<file path="src/rtl/ui_input_conditioner.sv">
// Pad input conditioner: resync, glitch filter, edge pulses, event FIFO.
// Ports: clk_i/rst_ni (sync low), ui_PAD2CORE in; data/rise/fall out;
// evt_* show-ahead FIFO with valid/ready, count and sticky overflow.
// Macro UI_INPUT_FILTER_EN compiles in the per-bit stability filter.
module ui_input_conditioner #(
  parameter int WIDTH       = 17,
  parameter int SYNC_STAGES = 2,
  parameter int FILT_CYCLES = 4,
  parameter int EVT_DEPTH   = 4
) (
  input  logic                           clk_i,
  input  logic                           rst_ni,
  input  logic [WIDTH-1:0]               ui_PAD2CORE,
  output logic [WIDTH-1:0]               data_o,
  output logic [WIDTH-1:0]               rise_o,
  output logic [WIDTH-1:0]               fall_o,
  output logic                           evt_valid_o,
  input  logic                           evt_ready_i,
  output logic [WIDTH-1:0]               evt_data_o,
  output logic [$clog2(EVT_DEPTH+1)-1:0] evt_count_o,
  output logic                           evt_overflow_o,
  input  logic                           evt_ovf_clr_i
);

  localparam int PW = $clog2(EVT_DEPTH);
  localparam int CW = $clog2(EVT_DEPTH+1);

  if (SYNC_STAGES < 2) begin : g_bad_sync
    $error("SYNC_STAGES must be >= 2");
  end
  if (FILT_CYCLES < 1) begin : g_bad_filt
    $error("FILT_CYCLES must be >= 1");
  end
  if (EVT_DEPTH < 2 || (1 << PW) != EVT_DEPTH) begin : g_bad_depth
    $error("EVT_DEPTH must be a power of 2, >= 2");
  end

  logic [WIDTH-1:0] sync [SYNC_STAGES];
  logic [WIDTH-1:0] s;
  logic [WIDTH-1:0] data_nx;

  always_ff @(posedge clk_i) begin
    if (!rst_ni) begin
      for (int i = 0; i < SYNC_STAGES; i++) sync[i] <= '0;
    end else begin
      sync[0] <= ui_PAD2CORE;
      for (int i = 1; i < SYNC_STAGES; i++) sync[i] <= sync[i-1];
    end
  end

  assign s = sync[SYNC_STAGES-1];

`ifdef UI_INPUT_FILTER_EN
  localparam int CNTW = $clog2(FILT_CYCLES+1);
  localparam logic [CNTW-1:0] CNT_MAX = CNTW'(FILT_CYCLES-1);

  logic [CNTW-1:0] cnt    [WIDTH];
  logic [CNTW-1:0] cnt_nx [WIDTH];

  // A bit only follows s after FILT_CYCLES consecutive disagreements.
  always_comb begin
    data_nx = data_o;
    cnt_nx  = cnt;
    for (int i = 0; i < WIDTH; i++) begin
      if (s[i] == data_o[i]) begin
        cnt_nx[i] = '0;
      end else if (cnt[i] == CNT_MAX) begin
        data_nx[i] = s[i];
        cnt_nx[i]  = '0;
      end else begin
        cnt_nx[i] = cnt[i] + 1'b1;
      end
    end
  end

  always_ff @(posedge clk_i) begin
    if (!rst_ni) begin
      for (int i = 0; i < WIDTH; i++) cnt[i] <= '0;
    end else begin
      cnt <= cnt_nx;
    end
  end
`else
  assign data_nx = s;
`endif

  always_ff @(posedge clk_i) begin
    if (!rst_ni) begin
      data_o <= '0;
      rise_o <= '0;
      fall_o <= '0;
    end else begin
      data_o <= data_nx;
      rise_o <= data_nx & ~data_o;
      fall_o <= ~data_nx & data_o;
    end
  end

  logic [WIDTH-1:0] mem [EVT_DEPTH];
  logic [PW-1:0]    wptr;
  logic [PW-1:0]    rptr;
  logic             push;
  logic             pop;
  logic             full;
  logic             accept;

  assign push   = (data_nx != data_o);
  assign pop    = evt_valid_o & evt_ready_i;
  assign full   = (evt_count_o == CW'(EVT_DEPTH));
  // A pop frees the head slot, so a push is taken even when full.
  assign accept = push & (~full | pop);

  assign evt_valid_o = (evt_count_o != '0);
  assign evt_data_o  = mem[rptr];

  always_ff @(posedge clk_i) begin
    if (!rst_ni) begin
      for (int i = 0; i < EVT_DEPTH; i++) mem[i] <= '0;
      wptr           <= '0;
      rptr           <= '0;
      evt_count_o    <= '0;
      evt_overflow_o <= 1'b0;
    end else begin
      if (accept) begin
        mem[wptr] <= data_nx;
        wptr      <= wptr + 1'b1;
      end
      if (pop) rptr <= rptr + 1'b1;
      if (accept & ~pop) begin
        evt_count_o <= evt_count_o + CW'(1);
      end else if (pop & ~accept) begin
        evt_count_o <= evt_count_o - CW'(1);
      end
      if (evt_ovf_clr_i) begin
        evt_overflow_o <= 1'b0;
      end else if (push & ~accept) begin
        evt_overflow_o <= 1'b1;
      end
    end
  end

endmodule

</file>
<file path="config.mk">
export PLATFORM = asap7
export DESIGN_NAME = ui_input_conditioner
export DESIGN_NICKNAME = d
export VERILOG_FILES = /design/src/rtl/ui_input_conditioner.sv
export SDC_FILE = /design/constraint.sdc
export NUM_CORES = 1
export LEC_CHECK = 0
export BUFFER_PORTS_ARGS = -buffer_cell BUFx2_ASAP7_75t_R
export CAP_MARGIN = 20
export CORE_MARGIN = 1
export CORE_UTILIZATION = 50
export CORNER = TC
export CTS_CLUSTER_SIZE = 28
export DETAILED_ROUTE_END_ITERATION = 16
export GPL_TIMING_DRIVEN = 0
export PLACE_DENSITY = 0.73
export SLEW_MARGIN = 30
export SYNTH_ARGS = -nofsm -noshare
export SYNTH_HDL_FRONTEND = slang
export SYNTH_SLANG_ARGS = --single-unit
</file>
<file path="constraint.sdc">
# times in ps, capacitances in fF
create_clock -name clk_i -period 280 [get_ports clk_i]
set_clock_uncertainty 5 [all_clocks]
set_input_delay 14 -clock clk_i [delete_from_list [all_inputs] [get_ports clk_i]]
set_output_delay 14 -clock clk_i [all_outputs]
set_load 2 [all_outputs]
</file>
==> results.txt, run 1 <==
The final max-slew violation count is 0, and the overflow left after global routing is 0. The area of the core region was 186 µm². Synthesis instantiated 32 different standard cells from the library. Setup repair after global routing could not meet its margin everywhere. The detailed router finished its first iteration with 167 violations.

In the detailed route, the total length drawn on M3 is 1.09 mm. The data arrival time of the critical path was 394 ps; the number of CTS-inserted buffers was 17. Once placement finished, the instance area stood at 107 µm². The run gives 183 µm as the total M4 wirelength after detailed routing. The most numerous cell type found on the critical path is NOR3x2_ASAP7_75t_R. The worst register-to-register path ends at mem[0][11]. The critical setup path kind was flop to flop. Mean area per synthesized cell: 0.133 µm². The post-detailed-routing wire length was 2.07 mm; the routed via count divided by cell count was 6.63. The floorplan step set the die width to 15.8 µm. The final number of setup-violating endpoints was 91.

The worst hold path passes through 7 cells. In the final layout, the multi-input gates occupy 39.1 µm². The pre-antenna-repair detailed-routing pass consisted of 4 iterations.

The final critical path time including I/O delays and setup is 322 ps, and the total I/O pin count is 94. The die is 15.8 µm tall. The tools report the CTS root buffer as BUFx4_ASAP7_75t_R. The signal on the critical path passes through INVx2 -> AO22x1 -> OR4x1 -> NOR3x2 -> BUFx3 -> AND2x4 -> NOR3x2 -> BUFx6f -> AO21x2. The initial utilization of the core area, before any placement, comes to 51.3%. After routing the design area is 125 µm². Of all nets on the critical path, the largest fanout is 10. The worst setup path is captured at a flop. CTS saw 163 sinks. The first global-routing pass estimated 3.20 mm of wire. The net total in the final layout was 968; the final period utilization was 115%. Across every metal layer, demand over resource in global routing totals 10.2%.

The sequential cells in the finished layout cover a total of 47.5 µm². In this run the most critical hold path is launched from evt_ovf_clr_i. The tools report the total nets after synthesis as 737. For the clock tree buffer depth, the log shows 2. For this run, asynchronously set or reset flops after synthesis account for 0%. Measured against its own limit, the worst slew margin works out to 81.3%. 0 antenna diodes ended up in the layout. The tightest min-delay check is of the primary input to flop type.

The logs give 0 for the final hold violation count and 49.9% for the portion of the post-synthesis area used by sequential elements. The critical path runs through a total of 9 cells. After filler insertion, the fill cell instance count of the layout stands at 859. The Yosys warning count came out at 1. The logs give 1.43 mm for the half-perimeter wire length of the detailed placement result and 3110 MHz for the maximum frequency from static timing analysis.

Startpoint type of the worst setup path: a flop. The top cell type by area accounts for 49.9% of the synthesized area. After detailed routing, the number of remaining DRC violations is 0. In this design, the stage delay of the slowest critical-path cell is 61 ps. TritonCTS built the clock tree. The setup slack after layout was -42.0 ps. Once layout is complete, the utilization of the core stands at 67.4%. The number of buffers and inverters on the critical path is 3. The count of nets left with antenna violations once routing finished came out at 0.

Cell accounting for the most synthesized area: DFFHQNx1_ASAP7_75t_R. The required time at the worst-slack endpoint came out at 352 ps. The startpoint identified for the worst register-to-register timing path is data_o[0]. The run finished, with violations left.

The most frequently used cell type in the post-synthesis netlist was DFFHQNx1_ASAP7_75t_R. The gate family responsible for the most delay along the worst path was simple AND/OR/NAND/NOR gates. Yosys attributes the largest share of cell area to DFFHQNx1_ASAP7_75t_R (50%), OA211x2_ASAP7_75t_R (8.3%), NAND2x1_ASAP7_75t_R (6.5%). Across the VDD grid, the largest voltage drop is 0.00557 V. The floorplan step defined a die boundary enclosing 250 µm². After detailed routing, the average wire length per cell comes to 1.95 µm. The maximum level of the CTS H-tree was 4. The leakage power of the design is 0.130 µW.

The proportion of layout cells with a drive suffix above 1 was 51.9%. Counting cells, the worst reg-to-reg path comes to 9. The run gives 50 as the placement row count. The clock slew seen by the registers of the worst setup and hold paths works out to 17 ps. By count the netlist is led by DFFHQNx1_ASAP7_75t_R (163), INVx1_ASAP7_75t_R (122), NAND2x1_ASAP7_75t_R (71).

The via count of the first global-routing pass was 6567. For this design, the slowest cell found on the critical path is DFFHQNx1_ASAP7_75t_R. The most used flip-flop cell after synthesis is DFFHQNx1_ASAP7_75t_R. The checks that failed: negative setup slack.

Counting flops and latches in the post-synthesis netlist gives 163. Buffers placed on the I/O ports in this run total 91. In the synthesized netlist, the number of instances is 716. The tools report the netlist area before placement as 95.3 µm². For this design the ratio of total power to cell area is 14300 mW/mm².

The final estimated routing congestion in global placement was 0.570; the routed via count was 7025. The number of violations of the max-capacitance limit was 0; the register-to-register path setup slack was -42 ps. The tools report the insertion delay to the later sink of the worst-skew pair as 84 ps. The worst hold path terminates at evt_overflow_o. The run gives 17 as the maximum number of pins on one net before global-route repair. For the pin with the worst max-slew slack, the measured transition is 59.8 ps. The synthesis-to-layout area growth is 31.4%.

In the final routing, the length of wire on M2 measures 740 µm.
[report_power, final]
group          internal, µW  leakage [µW]  total [µW]  switching, µW
logic                   177        0.0848         320            144
clock network           414       0.00881         681            268
registers               749        0.0364         784           34.2
total                  1340         0.130        1790            445
[worst register-to-register path: stages, from the launching register on]
cell and delay (ps):
DFFHQNx1_ASAP7_75t_R 61, INVx2_ASAP7_75t_R 15, AO22x1_ASAP7_75t_R 31, OR4x1_ASAP7_75t_R 53
NOR3x2_ASAP7_75t_R 27, BUFx3_ASAP7_75t_R 24, AND2x4_ASAP7_75t_R 26, NOR3x2_ASAP7_75t_R 19
BUFx6f_ASAP7_75t_R 26, AO21x2_ASAP7_75t_R 29
[cell families (layout without fill, tap and decap cells)]
logic type / Yosys count / in the layout / synth area share, %
AND/OR/NAND/NOR: 224 / 224 / 21.4
buffers and inverters: 177 / 421 / 11.0
flip-flops: 163 / 163 / 49.9
AO/OA/AOI/OAI: 148 / 148 / 17.1
XOR/XNOR: 4 / 4 / 0.673
[metrics by stage]
stage                     power [µW]  hold WS (ps)  setup TNS (ps)  worst slack [ps]  cells
after detailed placement        1060          31.7           -3388             -59.5    907
after global routing            1820          5.08           -3912             -49.3   1060
after global placement          1060          31.6           -3201             -57.6    907
after floorplan                 1020          15.0           -1324             -26.6    716
final                           1790          10.4           -3209             -42.0   1060
after CTS                       1780         0.707           -2986             -40.2   1053
[worst max-delay path by stage]
stage | start | end
floorplan | data_o[14] | mem[0][14]
global placement | sync[0][28] | mem[0][9]
detailed placement | sync[0][28] | mem[0][10]
CTS | sync[0][24] | mem[3][10]
global route | sync[0][24] | mem[3][10]
finish | data_o[0] | mem[0][11]
[layer usage]
layer	GRT usage (%)	up-vias	share of wire (%)
M4	3.21	71	8.8
M5	2.71	0	2.9
M2	21.2	3789	36
M3	22.3	396	52
M7	0	-	0
M6	0	0	0
M1	-	2769	-
[registers in the layout, summed over array words and instances, names as in the netlist, named ones only]
name,count
mem,68
evt_overflow_o,1
evt_count_o,3
rptr,2
data_o,17
sync,34
fall_o,17
rise_o,17
wptr,2
[placed cells by master (no fill, tap or decap), types with 3 or more instances in the layout]
master,Yosys,routed
BUFx24_ASAP7_75t_R,0,3
DFFHQNx1_ASAP7_75t_R,163,162
INVx2_ASAP7_75t_R,8,28
OR4x1_ASAP7_75t_R,4,4
BUFx6f_ASAP7_75t_R,7,24
OA211x2_ASAP7_75t_R,68,68
AND4x1_ASAP7_75t_R,4,4
AND2x2_ASAP7_75t_R,53,53
INVx3_ASAP7_75t_R,0,5
INVx1_ASAP7_75t_R,122,102
XOR2x2_ASAP7_75t_R,4,4
AO22x1_ASAP7_75t_R,13,12
NOR2x1_ASAP7_75t_R,18,18
BUFx4f_ASAP7_75t_R,1,3
AO21x2_ASAP7_75t_R,10,10
OR3x1_ASAP7_75t_R,7,6
BUFx3_ASAP7_75t_R,4,51
BUFx10_ASAP7_75t_R,0,18
BUFx2_ASAP7_75t_R,31,172
AO21x1_ASAP7_75t_R,45,45
BUFx12f_ASAP7_75t_R,3,10
NAND2x2_ASAP7_75t_R,0,30
NAND2x1_ASAP7_75t_R,71,41
AND3x1_ASAP7_75t_R,59,59
OAI21x1_ASAP7_75t_R,4,4
[repair_timing]
| item | in CTS | in global routing |
|---|---|---|
| setup buffers | 34 | 9 |
| resized for setup | 62 | 12 |
| setup endpoints to repair | 92 | 91 |
| pin swaps | 13 | 5 |
| hold endpoints to repair | 51 | 3 |
| cloned | 5 | 0 |
| hold buffers | 76 | 1 |
[final cells by class]
class	count	share of cell area (%)
clock inverters	7	0.640
flip-flops and latches	163	38.0
multi-input cells	376	31.2
well taps	100	2.33
inverters	130	4.87
repair buffers	215	14.2
clock buffers	25	4.31
plain buffers	44	4.47
Note: power is estimated with default switching activity, not from simulation.
==> inputs of run 2 (changes only) <==
Settings changed: CORE_UTILIZATION 50 to 52, PLACE_DENSITY 0.73 to 0.75.
==> run 2 against run 1 <==
  * The flow still finishes with violations (negative setup slack)
  * Final cell count increased by 1.0%
  * Sequential share of layout area fell by 0.70 points
  * Global-route usage up 0.56 points
  * Combinational power rose by 4%
  * Total power fell by 2.1%
  * Clock power is 7.0% lower
  * Sequential cell count unchanged
  * Design area increased by 1.9%
  * Routed wire length is 4.3% higher
  * Clock-buffer cell count shrank 5
  * Critical endpoint is now mem[3][8]
==> results.txt, run 2 (same netlist as run 1, synthesis figures left out) <==
The logs give 2 for the clock tree buffer depth and 24.7% for the M3 capacity usage during global routing. Relative to the synthesized area, the layout overhead comes to 33.9%. The die covers 241 µm². Entering global routing, the biggest net connects 17 pins. After layout, the worst path uses 114% of the clock period. The launching point of the worst reg2reg path is data_o[2]. In this run the worst setup path terminates at mem[3][8]. The root buffer cell chosen for the clock tree is BUFx4_ASAP7_75t_R.

The required time at the worst-slack endpoint was 351 ps. The final hold violation count is 0, and the placement row count is 49. Summing all placed instances gives a cell area of 107 µm².

The worst setup path is of the flop to flop kind. Before antenna repair, the detailed router went through 4 iterations. For the final estimated routing congestion in global placement, the log shows 0.562. STA classifies the critical path startpoint as a flop. For this configuration, the core starts out at a cell density of 53.4%. The post-route total power is 1750 µW, and the horizontal die dimension is 15.5 µm. The clock slew seen by the registers of the worst setup and hold paths came out at 17 ps. The number of nets with antenna violations after detailed routing came out at 0. The type of the tightest min-delay check was primary input to flop. The insertion delay to the later sink of the worst-skew pair is 85 ps, and the peak ir drop on the vdd network is 0.00561 V. Total routing resource utilization after global routing: 10.8%. The tools report the half-perimeter wire length of the detailed placement result as 1.42 mm. The total area inside the core boundary comes to 179 µm². The finished cells cover 128 µm². For the sink count of the clock tree, the log shows 163. The setup slack after layout is -38.9 ps, and the transition time at the pin with the least slew margin is 60.4 ps. The post-detailed-route wirelength per cell works out to 2.02 µm. The peak-usage layer in the global routing report is M3.

Counting the fill cells in the layout gives 781. Leaving out fill and tap cells, the most frequent cells in the layout are BUFx2_ASAP7_75t_R (172), DFFHQNx1_ASAP7_75t_R (163), INVx1_ASAP7_75t_R (101). TritonCTS built the clock tree.

Wires add up to 2.16 mm. The leakage power of the design was 0.136 µW; the final critical path time including I/O delays and setup was 319 ps. Global routing consumed, on the M4 layer, 3.65% of the routing resources.

The logs give 39.4 µm² for the area occupied by multi-input gates and 0 for the final max-slew violation count. The violation count after the first detailed-routing iteration was 112. The depth of the worst register-to-register path came out at 9. The flip-flop count of the largest register, all copies and words added came out at 68.

The overflow left after global routing was 0. Setup repair after global routing could not meet its margin everywhere. Based on the critical path, the design can be clocked at up to 3140 MHz. The number of clock buffers added by TritonCTS is 17. The count of buffers from port buffering is 91, and the global routing usage on M2 is 21.1%. Along the worst path, the maximum fanout reaches 7.

The checks that failed: negative setup slack. The reg-to-reg endpoint was mem[3][8]. Routed via count divided by cell count: 6.56.

The first global-routing pass estimated 3.32 mm of wire. In the final layout, the registers with the most flip-flops are mem x68, sync x34. The delay contributed by the slowest stage of the critical path is 59 ps, and the proportion of layout cells with a drive suffix above 1 is 53.1%. The number of antenna diodes in the final layout is 0. For the maximum level of the CTS H-tree, the log shows 4. Most common cell after layout, fill and taps aside: BUFx2_ASAP7_75t_R. 94 I/O pins were placed. The via count of the first global-routing pass was 6875; the data arrival time of the critical path was 390 ps. The worst slack at placement is -61.5 ps. Remaining design rule violation count: 0. Power spread over the standard cell area amounts to 13700 mW/mm². Measured against its own limit, the worst slew margin works out to 81.1%. Net total in the final layout: 981. The run finished, with violations left.

Across all register-to-register paths, the minimum setup slack is -39 ps. The cell at the slowest stage of the critical path was DFFHQNx1_ASAP7_75t_R. The sequential cells in the finished layout cover a total of 47.5 µm². The final number of setup-violating endpoints was 89.

Kind of capture point of the worst setup path: a flop. The register with the highest flop count was mem. Walking the worst path, the cells encountered are BUFx3 -> AO22x2 -> OR4x1 -> NOR3x2 -> AO21x1 -> BUFx6f -> BUFx12f -> NAND2x2 -> OA211x2. Worst setup path startpoint: data_o[2]. Across all layers, the routed design uses 7028 vias. Max-cap violations in this run came to 0. From bottom edge to top edge, the die measures 15.5 µm.
run 2: cell count changes in the layout (fill, tap and decap cells not counted), moves of 2 or more:
cell / before / now
AO22x1_ASAP7_75t_R: 12 / 10
AO22x2_ASAP7_75t_R: 1 / 3
BUFx12f_ASAP7_75t_R: 10 / 17
BUFx24_ASAP7_75t_R: 3 / 1
BUFx3_ASAP7_75t_R: 51 / 54
INVx3_ASAP7_75t_R: 5 / 1
INVx5_ASAP7_75t_R: 0 / 3
INVx6_ASAP7_75t_R: 1 / 5
NOR2x1_ASAP7_75t_R: 18 / 15
NOR2x2_ASAP7_75t_R: 1 / 4
run 2: report_power, final:
group          switching [µW]  total (µW)  internal [µW]
registers                34.5         783            748
clock network             297         633            335
logic                     148         332            184
total                     480        1750           1270
run 2: final cells by class:
cell class / count / share of cell area [%]
Inverter: 130 / 4.81
Multi-Input combinational cell: 376 / 30.9
Timing Repair Buffer: 228 / 15.5
Tap cell: 98 / 2.24
Sequential cell: 163 / 37.3
Buffer: 44 / 4.71
Clock buffer: 20 / 3.23
Clock inverter: 12 / 1.37
run 2: worst max-delay path, delay by kind of cell, from the launching register on:
kind            cells  cell delay [ps]
flops               1               59
compound gates      3               85
buf+inv             3               74
simple gates        3               82
run 2: worst min-delay path by stage:
stage                   start    endpoint  slack (ps)  depth (start not counted)
2_1_floorplan  ui_PAD2CORE[0]  sync[0][0]          15                          1
3_3_place_gp   ui_PAD2CORE[4]  sync[0][4]          32                          2
3_5_place_dp   ui_PAD2CORE[2]  sync[0][2]          32                          2
4_1_cts                rst_ni   rise_o[5]         0.5                          4
5_1_grt                rst_ni   rise_o[4]           1                          4
6_report               rst_ni   rise_o[5]           4                          4
run 2: repair_timing:
action | 4_1_cts | 5_1_grt
cloned | 10 | 3
hold buffers | 76 | 0
gates resized for setup | 82 | 31
endpoints found under the hold margin | 58 | 0
endpoints found under the setup margin | 92 | 90
setup buffers | 34 | 15
pin swaps | 10 | 12
run 2: metrics by stage:
step           hold WS (ps)  instances  util (%)  TNS (ps)
5_1_grt                1.14       1071      71.4     -3626
3_3_place_gp           31.6        905      60.1     -3158
3_5_place_dp           31.7        905      60.1     -3384
2_1_floorplan          15.0        716         -     -1324
6_report               3.71       1071      71.4     -2903
4_1_cts               0.524       1057      70.4     -2901
run 2: per-layer routing:
layer / up-vias / wire (µm)
M1: 2794 / -
M2: 3814 / 742
M3: 354 / 1170
M4: 66 / 193
M5: 0 / 49
M6: 0 / 0
M7: - / 0
==> inputs of run 3 (changes only) <==
Settings changed: REMOVE_ABC_BUFFERS from default to 1.
==> run 3 against run 2 <==
  * The run still ends with negative setup slack unresolved
  * Design area is 2.1% lower
  * Clock-buffer cell count is 7 higher
  * Sequential power about the same
  * Total power increased by 5.1%
  * Clock power grew 16%
  * Critical endpoint is now mem[2][12]
  * Critical path depth unchanged
  * Sequential cell count stayed put
  * Non-clock buffer count is 25 lower
  * First-iteration DRC count rose by 89%
  * Core utilization is 1.5 points lower
  * Critical path type unchanged
  * Global-route usage fell by 0.86 points
==> results.txt, run 3 (same netlist as run 1, synthesis figures left out) <==
For this design the top-level I/O count stands at 94. For hold timing, the worst endpoint is sync[0][3]. The tools report the utilization after layout as 69.9%. The logs give 0.00536 V for the peak ir drop on the vdd network and 963 for the net total in the final layout. The number of antenna diodes in the final layout is 0. The tools report the violation count after the first detailed-routing iteration as 212. The tools report the remaining design rule violation count as 0. The min-delay analysis places its worst path in the category primary input to flop. The tools report the startpoint type of the worst setup path as a flop. The tools report the reg-to-reg endpoint as mem[2][12]. Post-detailed-route wirelength per cell: 1.98 µm. STA classifies the critical path endpoint as a flop. The critical path is of the flop to flop type. Global-route wire length before repair: 3.09 mm.

The setup slack after layout came out at -49.1 ps. The H-tree was split into 4 levels. The run gives 2 as the clock tree buffer depth. Buffers placed on the I/O ports in this run total 93. In this run the standard cell core region covers 179 µm².

The clock reaches the later pin of the worst-skew pair after 86 ps. The via count of the first global-routing pass is 6445. Of all nets on the critical path, the largest fanout is 6. The tools report the register-to-register path setup slack as -49 ps. Synthesis-to-layout area growth: 31.1%. Among the stages of the critical path, the cell type that occurs most often is BUFx6f_ASAP7_75t_R. The starting density of the core is 53.4%, and the maximum frequency from static timing analysis is 3040 MHz. The analysis attributes to cell leakage a power of 0.128 µW. Power spread over the standard cell area amounts to 14700 mW/mm².

On the critical path, the stage with the largest delay is an instance of DFFHQNx1_ASAP7_75t_R. The logs give 402 ps for the data arrival time of the critical path and 0 for the final max-slew violation count. In the layout the commonest cells are DFFHQNx1_ASAP7_75t_R (161), BUFx2_ASAP7_75t_R (156), INVx1_ASAP7_75t_R (104). For the total negative setup slack, the log shows -3545 ps. The largest registers in the layout are mem x68, sync x34. The die is 15.5 µm tall.

The tools report the sink count of the clock tree as 163. TritonCTS built the clock tree. The number of cells on the worst reg-to-reg path is 9. The number of cells on the worst hold path works out to 6.

Global routing used 9.91% of the available tracks across all layers. Of the available clock period, the critical path in the final layout requires 118%. Detailed placement finished with a half-perimeter wire length of 1.09 mm. The worst slew slack as a fraction of its limit is 65.4%.

On the worst path, the slowest cell contributes a delay of 66 ps. In this run the most critical hold path is launched from ui_PAD2CORE[3]. The post-route total power was 1840 µW; the number of CTS-inserted buffers was 17. The final reports fail on negative setup slack. Detailed routing inserted a total of 7065 vias. The die covers 241 µm².

The floorplan has 49 rows. Setup violations remaining at the end of the flow were counted as 91. Leaving out fill and tap cells, the most frequent cell in the layout is DFFHQNx1_ASAP7_75t_R. In the routed layout, each cell is associated on average with a via count of 6.71. Setup repair after global routing could not meet its margin everywhere.

For the final estimated routing congestion in global placement, the log shows 0.534. Measured along the x axis, the die boundary spans 15.5 µm. The overflow left after global routing came out at 0.

Traced cell by cell, the critical path runs through INVx2 -> AO22x1 -> OR4x2 -> BUFx6f -> NOR2x2 -> AO21x2 -> BUFx6f -> NAND2x1 -> OA211x2. Across the run, the number of max-cap violations was 0. The transition time at the pin with the least slew margin is 111 ps. The run finished, with violations left.

The worst register-to-register path begins at data_o[3]. The run gives -95.1 ps as the worst slack at placement. The flip-flop count of the largest register, all copies and words added came out at 68. The final hold violation count is 0. The register with the highest flop count was mem. Final critical path time including I/O delays and setup: 329 ps.

Cells with a size suffix above 1 make up 50.9% of the layout. Entering global routing, the biggest net connects 78 pins. In this run the clock root is driven by a BUFx4_ASAP7_75t_R. For the required time at the worst-slack endpoint, the log shows 353 ps. Once detail routing completed, the nets flagged for antenna violations numbered 0.

The first detailed-routing pass took 4 iterations. Post-detailed-routing wire length: 2.09 mm. The clock slew seen by the registers of the worst setup and hold paths is 18 ps.
==> run 3: per-stage QoR <==
stage,hold slack (ps),instances,area (µm²)
CTS,2.13,1016,119
detailed placement,31.8,864,102
finish,9.38,1053,125
global placement,31.6,860,100
floorplan,10.9,669,90.6
global route,6.61,1053,125
==> run 3: layout make-up <==
cell class / instances / area (µm²)
fill: 754 / 53.7
sequential: 163 / 47.6
multi-input combinational: 383 / 39.8
timing repair buffer: 247 / 22.1
inverter: 130 / 6.07
clock buffer: 27 / 6.04
tap: 98 / 2.86
clock inverter: 5 / 0.467
==> run 3: worst max-delay path by stage <==
stage,startpoint,to,slack (ps),cells past startpoint
after floorplan,sync[0][19],mem[3][0],-109,6
after global placement,sync[0][28],mem[3][8],-169,6
after detailed placement,sync[0][28],mem[3][4],-95,6
after CTS,sync[0][20],mem[0][4],-36,8
after global routing,flop,evt_data_o[3],-53,5
final,data_o[3],mem[2][12],-49,9
==> run 3: worst max-delay path, delay by kind of cell (launching register included) <==
family,cells,cell delay (ps)
AOI/OAI and AO/OA,3,97
buffers and inverters,3,66
DFF,1,66
and+or+nand+nor,3,83
==> run 3: power by group <==
| part | internal [µW] | switching, µW | leakage (µW) | total (µW) |
|---|---|---|---|---|
| sequential | 749 | 33.2 | 0.0365 | 783 |
| combinational | 169 | 150 | 0.0821 | 319 |
| clock | 462 | 272 | 0.00972 | 734 |
==> run 3: repair_timing <==
item,4_1_cts,5_1_grt
hold buffers,77,1
hold endpoints to repair,60,1
setup endpoints to repair,92,92
resized for setup,49,47
pin swaps,19,20
setup buffers,35,30
cloned,8,6
==> run 3: routing by layer <==
metal,GRT usage [%],vias to the layer above,wire length [µm]
M7,0,-,0
M6,0,0,0
M5,3.16,0,67
M4,3.33,82,201
M3,20.7,466,1100
M2,21.0,3749,719
M1,-,2768,-
